==> src/rtl/led_p2s_sync_drv.sv <==
// led_p2s_sync_drv: parallel-to-serial driver for shift-register LED chains.
// Captures a word, clears the chain, shifts it out on LED_CLK, re-enables.
//
// Ports:
//   clk, rst_n  system clock, asynchronous active-low reset
//   data        WIDTH-bit word, sampled only at frame capture
//   start       frame request, sampled in IDLE when AUTO=0
//   busy        high from the cycle after capture through LATCH
//   done        one-cycle pulse in the LATCH cycle
//   LED_CLK     serial clock, chain samples on its rising edge
//   LED_CLR     active-low chain clear
//   LED_DO      serial data
//   LED_EN      active-high output enable
module led_p2s_sync_drv #(
    parameter int WIDTH       = 16,
    parameter int HALF_PERIOD = 4,
    parameter int CLR_CYCLES  = 2,
    parameter int MSB_FIRST   = 1,
    parameter int AUTO        = 0
) (
    input  logic             clk,
    input  logic             rst_n,
    input  logic [WIDTH-1:0] data,
    input  logic             start,
    output logic             busy,
    output logic             done,
    output logic             LED_CLK,
    output logic             LED_CLR,
    output logic             LED_DO,
    output logic             LED_EN
);

    localparam int DW = $clog2(HALF_PERIOD + 1);
    localparam int BW = $clog2(WIDTH + 1);

    localparam logic [DW-1:0] DIV_LAST = DW'(HALF_PERIOD - 1);
    localparam logic [BW-1:0] BIT_LAST = BW'(WIDTH - 1);
    localparam logic [3:0]    CLR_LAST = 4'(CLR_CYCLES - 1);

    localparam bit MSB_ON  = (MSB_FIRST != 0);
    localparam bit AUTO_ON = (AUTO != 0);
    localparam bit NO_CLR  = (CLR_CYCLES == 0);

    typedef enum logic [1:0] {
        IDLE,
        CLEAR,
        SHIFT,
        LATCH
    } state_t;

    state_t           state, state_n;
    logic [DW-1:0]    div_cnt, div_n;
    logic [BW-1:0]    bit_cnt, bit_n;
    logic [3:0]       clr_cnt, clr_n;
    logic [WIDTH-1:0] sreg, sreg_n;
    logic             phase, ph_n;
    logic             frame_valid, fv_n;
    logic             load;

    logic busy_d, done_d, clk_d, clrb_d, do_d, en_d;

    // State and datapath registers
    always_ff @(posedge clk or negedge rst_n) begin
        if (!rst_n) begin
            state       <= IDLE;
            div_cnt     <= '0;
            bit_cnt     <= '0;
            clr_cnt     <= '0;
            sreg        <= '0;
            phase       <= 1'b0;
            frame_valid <= 1'b0;
        end else begin
            state       <= state_n;
            div_cnt     <= div_n;
            bit_cnt     <= bit_n;
            clr_cnt     <= clr_n;
            sreg        <= sreg_n;
            phase       <= ph_n;
            frame_valid <= fv_n;
        end
    end

    // Next-state and datapath update
    always_comb begin
        state_n = state;
        div_n   = div_cnt;
        bit_n   = bit_cnt;
        clr_n   = clr_cnt;
        sreg_n  = sreg;
        ph_n    = phase;
        fv_n    = frame_valid;
        load    = 1'b0;
        unique case (state)
            IDLE: begin
                load = AUTO_ON || start;
            end
            CLEAR: begin
                if (clr_cnt == CLR_LAST) begin
                    state_n = SHIFT;
                end else begin
                    clr_n = clr_cnt + 4'd1;
                end
            end
            SHIFT: begin
                if (div_cnt == DIV_LAST) begin
                    div_n = '0;
                    if (!phase) begin
                        ph_n = 1'b1;
                    end else begin
                        // End of the high half: advance to the next bit
                        ph_n   = 1'b0;
                        sreg_n = MSB_ON ? (sreg << 1) : (sreg >> 1);
                        bit_n  = bit_cnt + BW'(1);
                        if (bit_cnt == BIT_LAST) begin
                            state_n = LATCH;
                        end
                    end
                end else begin
                    div_n = div_cnt + DW'(1);
                end
            end
            LATCH: begin
                load    = AUTO_ON;
                state_n = IDLE;
            end
        endcase
        if (load) begin
            sreg_n  = data;
            clr_n   = '0;
            state_n = NO_CLR ? SHIFT : CLEAR;
        end
        if (state_n == SHIFT && state != SHIFT) begin
            div_n = '0;
            bit_n = '0;
            ph_n  = 1'b0;
        end
        if (state_n == LATCH) begin
            fv_n = 1'b1;
        end
    end

    // Output decode from the next state so the pins come straight off flops
    always_comb begin
        busy_d = (state_n != IDLE);
        done_d = (state_n == LATCH);
        clk_d  = (state_n == SHIFT) && ph_n;
        clrb_d = (state_n != CLEAR);
        do_d   = (state_n == SHIFT) &&
                 (MSB_ON ? sreg_n[WIDTH-1] : sreg_n[0]);
        en_d   = (state_n == IDLE) ? fv_n : (state_n == LATCH);
    end

    always_ff @(posedge clk or negedge rst_n) begin
        if (!rst_n) begin
            busy    <= 1'b0;
            done    <= 1'b0;
            LED_CLK <= 1'b0;
            LED_CLR <= 1'b1;
            LED_DO  <= 1'b0;
            LED_EN  <= 1'b0;
        end else begin
            busy    <= busy_d;
            done    <= done_d;
            LED_CLK <= clk_d;
            LED_CLR <= clrb_d;
            LED_DO  <= do_d;
            LED_EN  <= en_d;
        end
    end

endmodule

==> config.mk <==
export PLATFORM = asap7
export DESIGN_NAME = led_p2s_sync_drv
export DESIGN_NICKNAME = d
export VERILOG_FILES = /design/src/rtl/led_p2s_sync_drv.sv
export SDC_FILE = /design/constraint.sdc
export NUM_CORES = 1
export LEC_CHECK = 0
export ABC_AREA = 1
export BUFFER_PORTS_ARGS = -buffer_cell BUFx2_ASAP7_75t_R
export CAP_MARGIN = 40
export CORE_UTILIZATION = 35
export CORNER = BC
export DETAILED_ROUTE_END_ITERATION = 6
export SYNTH_ARGS = -nofsm -noshare
export SYNTH_HDL_FRONTEND = slang
export SYNTH_SLANG_ARGS = --single-unit
==> constraint.sdc <==
# times in ps, capacitances in fF
create_clock -name clk -period 400 [get_ports clk]
set_input_delay 80 -clock clk [delete_from_list [all_inputs] [get_ports clk]]
set_output_delay 80 -clock clk [all_outputs]
set_load 3 [all_outputs]
Word level (Yosys, flattened, before mapping)
Cells that the tools add are included.
{"block": "classes", "n_reduce_logical": 16, "muxes": 27, "n_addsub": 3, "eq_ne": 11}
{"cell": "$mux W16", "count": 4}
{"cell": "$mux W5", "count": 4}
{"cell": "$reduce_bool A2 Y1", "count": 8}
{"cell": "$mux W4", "count": 3}
{"cell": "$mux W2", "count": 5}
{"cell": "$mux W3", "count": 3}
{"cell": "$eq A2 B2 Y1 const B", "count": 4}
{"cell": "$mux W1", "count": 7}
{"cell": "$pmux W2 S3", "count": 1}
{"cell": "$reduce_and A3 Y1", "count": 2}
{"cell": "$add A5 B1 Y5 const B", "count": 1}
{"cell": "$eq A5 B4 Y1 const B", "count": 1}
{"cell": "$add A4 B1 Y4 const B", "count": 1}
{"cell": "$eq A4 B1 Y1 const B", "count": 1}
{"cell": "$logic_not A2 Y1", "count": 2}
{"cell": "$ne A2 B2 Y1 const B", "count": 2}
{"cell": "$add A3 B1 Y3 const B", "count": 1}
{"cell": "$eq A3 B2 Y1 const B", "count": 1}
{"cell": "$logic_and A1 B1 Y1", "count": 3}
{"cell": "$eq A2 B1 Y1 const B", "count": 1}
{"cell": "$ne A2 B1 Y1 const B", "count": 1}
{"cell": "$reduce_and A2 Y1", "count": 1}
{"block": "word_totals", "word_cells": 71, "reg_bits": 38, "input_bits": 19}

Longest topological paths before layout
Gate-level depths: netlist of the first run.
{"block": "depth", "depth_word": 10, "ltp_mapped": 8, "ltp_nobuf": 8}

Worst setup path before layout of the first run
No wires, ideal clock.
{"block": "synth_timing", "path_type": "input to register", "startpoint": "in start", "endpoint": "reg LED_DO", "t_required_ps": 394.1, "slack_ps": 220.7, "path_stages": 7, "arrival_time_ps": 173.4, "setup_ps": 5.9, "cell_sequence": "AND3x1 > BUFx6f > INVx5 > NAND2x2 > AOI21x1 > NAND2x1 > NOR2x1"}
{"block": "synth_between", "elab_chain_cells": 4, "elab_cells_between_ends": 5, "cone_classes": "1 x eq/ne; 3 x mux; 1 x reduce/logical"}
{"element": "start, declared", "line": "24", "rtl": "input logic start,"}
{"element": "$mux W1 (*)", "line": "93", "rtl": "unique case (state)"}
{"element": "$mux W2", "line": "127", "rtl": "if (load) begin"}
{"element": "$eq A2 B2 Y1", "line": "148", "rtl": "do_d = (state_n == SHIFT) &&"}
{"element": "$logic_and A1 B1 Y1 (*)", "line": "148"}
{"element": "via do_d", "line": "60", "rtl": "logic busy_d, done_d, clk_d, clrb_d, do_d, en_d;"}
{"element": "end signal, assigned", "line": "166", "rtl": "LED_DO <= do_d;"}
{"element": "end, declared", "line": "29", "rtl": "output logic LED_DO,"}
The timed path passes the listed nets; every way through them passes the cells marked *.
A chain may end at the register's enable or synchronous reset.

Worst setup path in the final report of the first run
{"block": "layout_timing", "startpoint": "reg div_cnt[0]", "endpoint": "reg bit_cnt[3]"}
{"block": "layout_between", "elab_chain_cells": 8, "elab_cells_between_ends": 11, "cone_classes": "2 x eq/ne; 4 x mux; 5 x reduce/logical"}
{"element": "start, declared", "line": "52", "rtl": "logic [DW-1:0] div_cnt, div_n;"}
{"element": "start signal, assigned", "line": "74", "rtl": "div_cnt <= div_n;"}
{"element": "$eq A3 B2 Y1 (*)", "line": "105", "rtl": "if (div_cnt == DIV_LAST) begin"}
{"element": "$mux W2", "line": "105"}
{"element": "$pmux W2 S3", "line": "93"}
{"element": "$mux W2", "line": "127"}
{"element": "$eq A2 B2 Y1", "line": "132", "rtl": "if (state_n == SHIFT && state != SHIFT) begin"}
{"element": "$logic_and A1 B1 Y1", "line": "132"}
{"element": "$reduce_bool A2 Y1 (no source line)"}
{"element": "$reduce_and A3 Y1 (no source line)"}
{"element": "end signal, assigned", "line": "75", "rtl": "bit_cnt <= bit_n;"}
{"element": "end, declared", "line": "53", "rtl": "logic [BW-1:0] bit_cnt, bit_n;"}
Every way passes the cells marked *; elsewhere a longest branch is shown, timed or not.

==> reports/metrics.yaml, run 1 <==
worst_setup_path:
  crit_fanout: 20
  critPathKind: "register to register"
  rr_startpoint: "div_cnt[0]"
  cp.arrival_ps: 243
  cp.required_ps: 426
  cp_cell_sequence: "NOR2x2, NAND2x2, NOR3x2, NAND2x1, XOR2x2, NOR2x1"
  cp_slowest_cell: "DFFASRHQNx1"
  crit_path_start_kind: "register"
  end_kind: "register"
  startpoint: "div_cnt[0]"
  max_stage_delay_ps: 58
floorplanning:
  core_um2: 80.8
  start_util_pct: 35.9
  row_count: 33
  die_x_um: 11.1
  io-pin-count: 25
  die_area_um2: 123
  dieHeight_um: 11.1
synthesis:
  ys_seq_area_share_pct: 49.7
  synth-seq-cells: 38
  synth_cells: 185
  yosysWarnings: 1
  ys_types: 30
  ys.flop_type: "DFFASRHQNx1"
  synthTopCellsByArea: "DFFASRHQNx1 50%, OAI21x1 8.4%, AOI22x1 7.5%, INVx1 5.6%, NAND2x1 3.6%"
  syn_area_per_cell_um2: 0.157
  synth.largest_area_cell: "DFFASRHQNx1"
  ys_async_sr_fraction_pct: 100
  netlist_area_um2: 29.0
  yosys.area.top_type_share_pct: 49.7
final_layout:
  utilization_pct: 42.4
  fillers: 413
  diodes: 0
  drive_above_1_share_pct: 25.2
  fin_nets: 268
  fin_cells: 316
  areaGrowthSynthToFinish_pct: 18.3
pwr:
  p_clk_share_pct: 49.5
  pwr-share-seq_pct: 44.8
  power_switching_w: 0.0000543
  swShare_pct: 28.4
  cellInternalPower_w: 0.000137
  power.leakage_nw: 17.1
  cellPowerDensity_nw_per_um2: 5570
  pwr-share-comb_pct: 5.7
  ir_worst_vdd_uv: 1820
grt:
  grt_util_all_layers_pct: 4.72
  grt_start_max_net_pins: 39
  grt_pass1_vias: 1615
  gr-total-overflow: 0
  grt_pass1_wl_um: 738
clock_network:
  clkTransAtPathRegs_ps: 26
  cts_tree: "done"
  cts_resized: 0
  htree_levels: 2
  cts_root_buf: "BUFx2"
  ctsHoldBuffers: 0
  cts_sinks: 38
  clk_latency_ps: 38
  cts_setup_buffers: 0
  cts_buffer_depth: 2
  cts_buffers: 5
sta:
  fin_setup_tns_ps: 0
  fmax_mhz: 4600
  setup_slack_ps: 183
  slew_violations: 0
  grt_setup_unrepaired: "no"
  fin_crit_ps: 217
  fin_crit_sh_pct: 54.3
  finClkSkew_ps: 3.67
  slew_headroom_pct: 59.2
  worst_slew_pin_slew_ps: 131
  hold_viol_final: 0
  final-setup-viol-count: 0
place:
  dp_hpwl_um: 328
  place_inst: 308
  finalWeightedCongestion: 0.516
  io_buffers: 24
  dp_slack_ps: 176
worst_hold_path:
  hp-class: "register to register"
  min_from: "sreg[1]"
route:
  ant_nets: 0
  vias_per_cell: 5.41
  routed_wl_um: 442
  num_vias: 1708
  drc: 0
  first_iter_violations: 63
  drtPass1Iterations: 2
  wl_per_cell_um: 1.40
flow_run:
  drv_cap: 0
outcome:
  status: "finished clean"
-- cell type report --
cell class	instances	area [um2]	share of cell area (%)
clock buffers	8	0.846	2.46
flip-flops and latches	38	14.4	42.0
inverters	46	2.29	6.67
well taps	66	1.92	5.61
multi-input cells	95	11.3	33.1
tie cells	38	1.66	4.84
repair buffers	25	1.84	5.35
-- power groups by stage --
stage                     combinational [W]  sequential (W)  clock (W)
after detailed placement          0.0000109       0.0000885          0
after floorplan                  0.00000339       0.0000884          0
after global placement            0.0000110       0.0000885          0
after global routing              0.0000118       0.0000856   0.000100
after CTS                         0.0000110       0.0000856  0.0000972
final                             0.0000109       0.0000856  0.0000946
-- per-stage QoR --
stage               area (um2)  hold slack, ps  total power [W]
floorplan                 30.6            36.3        0.0000918
global placement          33.5            37.9        0.0000994
detailed placement        33.5            38.1        0.0000994
CTS                       34.3            38.5         0.000194
global route              34.3            39.3         0.000198
finish                    34.3            38.2         0.000191
-- Yosys cell counts, types with 2 or more instances --
cell type    instances
DFFASRHQNx1         38
INVx1               37
OAI21x1             21
AOI22x1             15
NAND2x1             12
NOR2x1               9
AND3x1               5
NAND2x2              5
NOR2x2               5
AOI21x1              4
INVx2                4
AO21x1               3
INVx4                3
OA21x2               3
AND2x2               2
BUFx12f              2
BUFx6f               2
OR4x1                2
XOR2x2               2
-- cells by family after synthesis --
kind of cell	synth area share (%)
buffers and inverters	11.1
other	0.151
AND/OR/NAND/NOR	17.3
XOR/XNOR	1.11
flip-flops	49.7
AO/OA/AOI/OAI	20.7
-- state kept, by name (all words and copies together), names as in the netlist --
signal	flops
bit_cnt	5
busy	1
LED_DO	1
LED_EN	1
state	2
frame_valid	1
LED_CLK	1
div_cnt	3
LED_CLR	1
sreg	16
done	1
phase	1
clr_cnt	4
-- worst max-delay path, delay by kind of cell (launching register included) --
family,cells,cell delay [ps]
simple gates,5,115
flops,1,58
xor+xnor,1,28
-- per-layer routing --
layer | part of all wire (%) | routed length (um) | GRT usage (%)
M2 | 41 | 182 | 10.7
M6 | 0 | 0 | 0
M3 | 50 | 222 | 9.34
M7 | 0 | 0 | 0
M4 | 5.9 | 26 | 1.61
M5 | 2.3 | 10 | 1.37
-- worst paths after layout --
path                              end  slack (ps)  cells after the start
min                           sreg[1]          38                      1
max                        bit_cnt[3]         183                      6
max in group asynchronous     LED_CLR         283                      1
max reg2reg                bit_cnt[3]         183                      6
min in group asynchronous     sreg[9]          61                      1
min reg2reg                   sreg[1]          38                      1
-- layout by cell type (no fill, tap or decap), drive strengths merged --
| master | count |
|---|---|
| OA21 | 3 |
| OR2 | 1 |
| NOR2 | 14 |
| OAI21 | 21 |
| AND4 | 1 |
| INV | 46 |
| XOR2 | 2 |
| AND3 | 5 |
| DFFASRHQN | 38 |
| OAI22 | 1 |
| TIEHI | 38 |
| BUF | 33 |
| OR4 | 2 |
| AOI21 | 4 |
| AOI211 | 1 |
| AND2 | 3 |
| NAND3 | 1 |
| NOR3 | 1 |
| NAND2 | 17 |
| AO21 | 3 |
| AOI22 | 15 |
(Power assumes the default switching activity.)
==> inputs of run 2 (changes only) <==
- clock period: 400 -> 177 ps (I/O delays scaled with it)
==> run 2 against run 1 <==
  * Clock power is 130% higher
  * Combinational power is 140% higher
  * First-iteration DRC count is 44% lower
  * Highest routed layer unchanged
  * Worst setup slack worse by 180 ps
  * Clock skew is 0.60 ps higher
  * Via count is 1.6% higher
  * Core utilization is 1.1 points higher
  * Final area is 2.7% higher
  * Global-route usage is 0.16 points higher
  * Register-to-register slack worse by 180 ps
  * Routed wire length is 2.9% higher
==> reports/metrics.yaml, run 2 (synthesis results as in run 1) <==
pwr:
  power.leakage_nw: 18.2  # +6.6%
  pwr-share-comb_pct: 6.0  # +0.3 points
  pwr-share-seq_pct: 44.3  # -0.5 points
  cellPowerDensity_nw_per_um2: 12400  # +120%
  power_switching_w: 0.000121  # +120%
  swShare_pct: 27.7  # -0.75 points
  ir_worst_vdd_uv: 3720  # +100%
  p_clk_share_pct: 49.7  # +0.2 points
  cellInternalPower_w: 0.000316  # +130%
worst_setup_path:
  crit_path_start_kind: "register"
  max_stage_delay_ps: 56  # -2 ps
  end_kind: "register"
  crit_fanout: 14  # -30%
  cp_slowest_cell: "DFFASRHQNx1"
  crit_buf_inv: 1  # +1
  critPathKind: "register to register"
  cp.arrival_ps: 203  # -40 ps
  cp.required_ps: 210  # -215 ps
  cp_cell_sequence: "NAND2x2, NOR3x2, BUFx4f, AOI22x1, OAI21x1"
  crit_family: "flip-flops"
grt:
  gr-total-overflow: 0  # unchanged
  grt_util_all_layers_pct: 4.87  # +0.16 points
  grt_pass1_vias: 1675  # +3.7%
  grt_start_max_net_pins: 20  # -49%
  grt_pass1_wl_um: 763  # +3.4%
floorplanning:
  core_um2: 80.8  # unchanged
  io-pin-count: 25  # unchanged
  die_area_um2: 123  # unchanged
  dieHeight_um: 11.1  # unchanged
  row_count: 33  # unchanged
  start_util_pct: 35.9  # unchanged
  die_x_um: 11.1  # unchanged
final_layout:
  fin_cells: 324  # +2.5%
  diodes: 0  # unchanged
  largest_reg_flops: 16  # unchanged
  regMostFlops: "sreg"
  fin_nets: 277  # +3.4%
  areaGrowthSynthToFinish_pct: 21.5
  reg_top3: "sreg: 16 flops, bit_cnt: 5 flops, clr_cnt: 4 flops"
  drive_above_1_share_pct: 27.5  # +2.3 points
  layout_common_cells: "38 x DFFASRHQNx1, 38 x TIEHIx1, 37 x INVx1"
clock_network:
  ctsHoldBuffers: 0  # unchanged
  cts_root_buf: "BUFx2"
  cts_buffers: 5  # unchanged
  cts_buffer_depth: 2  # unchanged
  cts_sinks: 38  # unchanged
  htree_levels: 2  # unchanged
  cts_setup_buffers: 0  # unchanged
  clk_latency_ps: 39  # about the same
  cts_resized: 0  # unchanged
  cts_tree: "done"
  clkTransAtPathRegs_ps: 26  # about the same
route:
  wl_per_cell_um: 1.40  # +0.40%
  vias_per_cell: 5.36  # -0.87%
  first_iter_violations: 35  # -44%
  wl_m2_um: 190  # +4.4%
  num_vias: 1736  # +1.6%
  m3_length_um: 228  # +2.7%
  wl_m4_um: 26  # unchanged
  ant_nets: 0  # unchanged
  drc: 0  # unchanged
  routed_wl_um: 455  # +2.9%
  drtPass1Iterations: 5  # +3
place:
  io_buffers: 24  # unchanged
  dp_hpwl_um: 355  # +8.0%
  finalWeightedCongestion: 0.518  # +0.56%
  dp_slack_ps: 8.33  # -168 ps
  place_inst: 316  # +2.6%
sta:
  fmax_mhz: 5900  # +28%
  hold_viol_final: 0  # unchanged
  slew_headroom_pct: 78.7  # +19 points
  slew_violations: 0  # unchanged
  finClkSkew_ps: 4.27  # +0.601 ps
  worst_slew_pin_slew_ps: 68.3  # -62.4 ps
  grt_setup_unrepaired: "no"
  setup_slack_ps: 7.64  # -175 ps
  fin_setup_tns_ps: 0  # unchanged
  final-setup-viol-count: 0  # unchanged
  fin_crit_sh_pct: 95.7  # +41 points
  fin_crit_ps: 169  # -48.0 ps
flow_run:
  drv_cap: 0  # unchanged
outcome:
  status: "finished clean"
worst_hold_path:
  hp-class: "input pin to async pin"
run 2: path summary, 6_finish.rpt:
path / depth (start not counted) / from / endpoint / slack, ps
min reg2reg: 1 / sreg[0] / sreg[0] / 38
max reg2reg: 5 / state[0] / sreg[1] / 8
min in group clk: 3 / data[5] / sreg[5] / 6
max in group asynchronous: 2 / rst_n / sreg[1] / 127
min: 1 / rst_n / frame_valid / 3
max: 5 / state[0] / sreg[1] / 8
run 2: per-stage QoR:
| stage | hold slack (ps) | total power [W] | cell area (um2) | util, % |
|---|---|---|---|---|
| detailed placement | 37.6 | 0.000226 | 34.2 | 42.3 |
| CTS | 2.23 | 0.000442 | 35.1 | 43.4 |
| finish | 2.66 | 0.000436 | 35.2 | 43.6 |
| floorplan | 9.61 | 0.000208 | 30.6 | - |
| global route | 1.44 | 0.000453 | 35.2 | 43.6 |
| global placement | 37.7 | 0.000226 | 34.2 | 42.3 |
run 2: cell type report:
type / count / area, um2
multi-input combinational: 96 / 11.5
timing repair buffer: 33 / 2.62
tie: 38 / 1.66
clock buffer: 7 / 0.831
inverter: 46 / 2.29
fill: 445 / 45.6
sequential: 38 / 14.4
tap: 66 / 1.92
run 2: power by group through the flow:
stage / combinational, W / sequential (W) / clock (W)
floorplan: 0.00000765 / 0.000200 / 0
global placement: 0.0000264 / 0.000200 / 0
detailed placement: 0.0000263 / 0.000200 / 0
CTS: 0.0000264 / 0.000193 / 0.000222
global route: 0.0000285 / 0.000193 / 0.000231
finish: 0.0000263 / 0.000193 / 0.000217
run 2: per-layer routing:
| layer | up-vias | GRT usage (%) | share of wire [%] |
|---|---|---|---|
| M7 | - | 0 | 0 |
| M6 | 0 | 0 | 0 |
| M5 | 0 | 1.54 | 2.0 |
| M4 | 13 | 1.54 | 5.7 |
| M3 | 60 | 9.54 | 50 |
| M2 | 977 | 11.2 | 42 |
| M1 | 686 | - | - |
==> inputs of run 3 (changes only) <==
==> constraint.sdc (replaced) <==
# times in ps, capacitances in fF
create_clock -name clk -period 177 [get_ports clk]
set_input_delay 17.7 -clock clk [delete_from_list [all_inputs] [get_ports clk]]
set_output_delay 17.7 -clock clk [all_outputs]
set_load 3 [all_outputs]
==> run 3 against run 2 <==
  * Final cell count rose by 9.0%
  * Clock skew fell by 0.45 ps
  * Via count rose by 7.0%
  * Worst setup slack improved by 0.73 ps
  * Highest routed layer unchanged
  * Sequential share of layout area fell by 2.2 points
  * Sequential cell count did not move
  * Power rose by 2.4%
  * Global-route usage rose by 0.18 points
  * Routed wire length rose by 4.0%
  * Combinational power rose by 50%
  * Sequential power barely moved
==> reports/metrics.yaml, run 3 (synthesis results as in run 1) <==
final_layout:
  diodes: 0  # unchanged
  final_common_cell: "BUFx2"
  regArea_um2: 14.4  # unchanged
  fillers: 438  # -1.6%
  fin_nets: 305  # +10%
  areaGrowthSynthToFinish_pct: 28.5
  regMostFlops: "sreg"
  utilization_pct: 46.1  # +2.5 points
  layout_common_cells: "59 x BUFx2, 38 x DFFASRHQNx1, 38 x TIEHIx1"
  reg_top3: "sreg: 16 flops, bit_cnt: 5 flops, clr_cnt: 4 flops"
  fin_cells: 353  # +9.0%
  drive_above_1_share_pct: 34.8  # +7.3 points
  largest_reg_flops: 16  # unchanged
  multi_input_area_um2: 11.5  # unchanged
floorplanning:
  io-pin-count: 25  # unchanged
  core_um2: 80.8  # unchanged
  die_area_um2: 123  # unchanged
  dieHeight_um: 11.1  # unchanged
  row_count: 33  # unchanged
  start_util_pct: 35.9  # unchanged
  die_x_um: 11.1  # unchanged
worst_setup_path:
  crit_family: "simple AND/OR/NAND/NOR gates"
  cp_slowest_cell: "DFFASRHQNx1"
  critPathKind: "register to register"
  crit_path_start_kind: "register"
  cp.required_ps: 203  # -7 ps
  max_stage_delay_ps: 51  # -5 ps
  end_kind: "register"
  rr_startpoint: "div_cnt[0]"
  cp.arrival_ps: 195  # -8 ps
  worstRegToRegCells: 6  # +1
  cp_cell_sequence: "NOR2x2, NAND2x2, NOR3x2, NAND2x1, XOR2x2, NOR2x1"
  reg2reg_to: "bit_cnt[3]"
  startpoint: "div_cnt[0]"
  reg2reg_slack_ps: 8  # about the same
  crit_fanout: 6  # -8
  crit_buf_inv: 0  # -1
route:
  top_layer: "M5"
  ant_nets: 0  # unchanged
  vias_per_cell: 5.26  # -1.8%
  num_vias: 1858  # +7.0%
  drc: 0  # unchanged
  routed_wl_um: 473  # +4.0%
  first_iter_violations: 30  # -14%
  drtPass1Iterations: 3  # -2
  m3_length_um: 237  # +3.9%
  wl_m4_um: 32  # +23%
  wl_m2_um: 186  # -2.1%
  wl_per_cell_um: 1.34  # -4.6%
grt:
  gr-total-overflow: 0  # unchanged
  grt_util_all_layers_pct: 5.06  # +0.18 points
  grt_start_max_net_pins: 23  # +15%
  grt_pass1_vias: 1801  # +7.5%
  grt_pass1_wl_um: 807  # +5.8%
pwr:
  cellPowerDensity_nw_per_um2: 12000  # -3.2%
  power.leakage_nw: 19.4  # +6.4%
  ir_worst_vdd_uv: 3330  # -10%
  power_w: 0.000447  # +2.4%
sta:
  final-setup-viol-count: 0  # unchanged
  fin_crit_sh_pct: 95.3  # -0.41 points
  fmax_mhz: 5930  # +0.43%
  fin_crit_ps: 169  # -0.731 ps
  slew_headroom_pct: 76.1  # -2.6 points
  hold_viol_final: 0  # unchanged
  slew_violations: 0  # unchanged
  worst_slew_pin_slew_ps: 76.6  # +8.35 ps
  grt_setup_unrepaired: "no"
  finClkSkew_ps: 3.82  # -0.453 ps
  fin_hold_ws_ps: 1.83  # -0.828 ps
  fin_setup_tns_ps: 0  # unchanged
worst_hold_path:
  hp-class: "input pin to register"
  min_from: "data[12]"
  hold-path-cell-count: 4
  whs_endpoint: "sreg[12]"
clock_network:
  cts_sinks: 38  # unchanged
  cts_root_buf: "BUFx2"
  htree_levels: 2  # unchanged
  cts_buffers: 5  # unchanged
  cts_tree: "done"
  cts_setup_buffers: 0  # unchanged
  clk_latency_ps: 39  # about the same
  clkTransAtPathRegs_ps: 26  # about the same
  cts_buffer_depth: 2  # unchanged
place:
  io_buffers: 24  # unchanged
  dp_hpwl_um: 341  # -3.9%
  place_inst: 315  # -0.32%
  finalWeightedCongestion: 0.524  # +1.0%
flow_run:
  drv_cap: 0  # unchanged
outcome:
  status: "finished clean"
==> run 3: worst max-delay path by stage <==
stage	end	slack, ps	cells after the start
2_1_floorplan	sreg[14]	8	7
3_3_place_gp	sreg[1]	5	5
3_5_place_dp	sreg[1]	4	5
4_1_cts	sreg[1]	0.4	5
5_1_grt	sreg[1]	0.8	5
6_report	bit_cnt[3]	8	6
==> run 3: cell type report <==
| cell class | count | area share (%) |
|---|---|---|
| tie | 38 | 4.46 |
| inverter | 46 | 6.14 |
| clock buffer | 8 | 2.27 |
| timing repair buffer | 61 | 12.5 |
| tap | 66 | 5.16 |
| sequential | 38 | 38.7 |
| multi-input combinational | 96 | 30.8 |
==> run 3: metrics by stage <==
stage          setup slack, ps  area [um2]
2_1_floorplan             8.26        30.6
4_1_cts                  0.439        36.9
3_5_place_dp              4.45        34.1
3_3_place_gp              5.23        34.1
5_1_grt                  0.771        37.3
6_report                  8.37        37.3
==> run 3: metal layers <==
layer | vias to the layer above | track usage, %
M6 | 0 | 0
M5 | 0 | 1.64
M2 | 1043 | 11.1
M3 | 55 | 10.2
M1 | 743 | -
M4 | 17 | 1.71
M7 | - | 0
==> run 3: timing repair <==
item | 4_1_cts | 5_1_grt
gates resized for setup | 0 | 2
endpoints found under the hold margin | 40 | 2
hold buffers | 27 | 2
setup endpoints to repair | 0 | 15
==> run 3: where the power goes <==
group	internal, W	total, W	switching, W	leakage (nW)
clock network	0.000109	0.000214	0.000106	0.641
registers	0.000193	0.000193	0	4.02
logic	0.0000181	0.0000394	0.0000213	14.7
total	0.000320	0.000447	0.000127	19.4
==> run 3: worst reg2reg max path: cells and delay by family (launching register included) <==
kind	cells	stage delay (ps)
and+or+nand+nor	5	81
xor gates and xnor gates	1	24
DFF	1	51
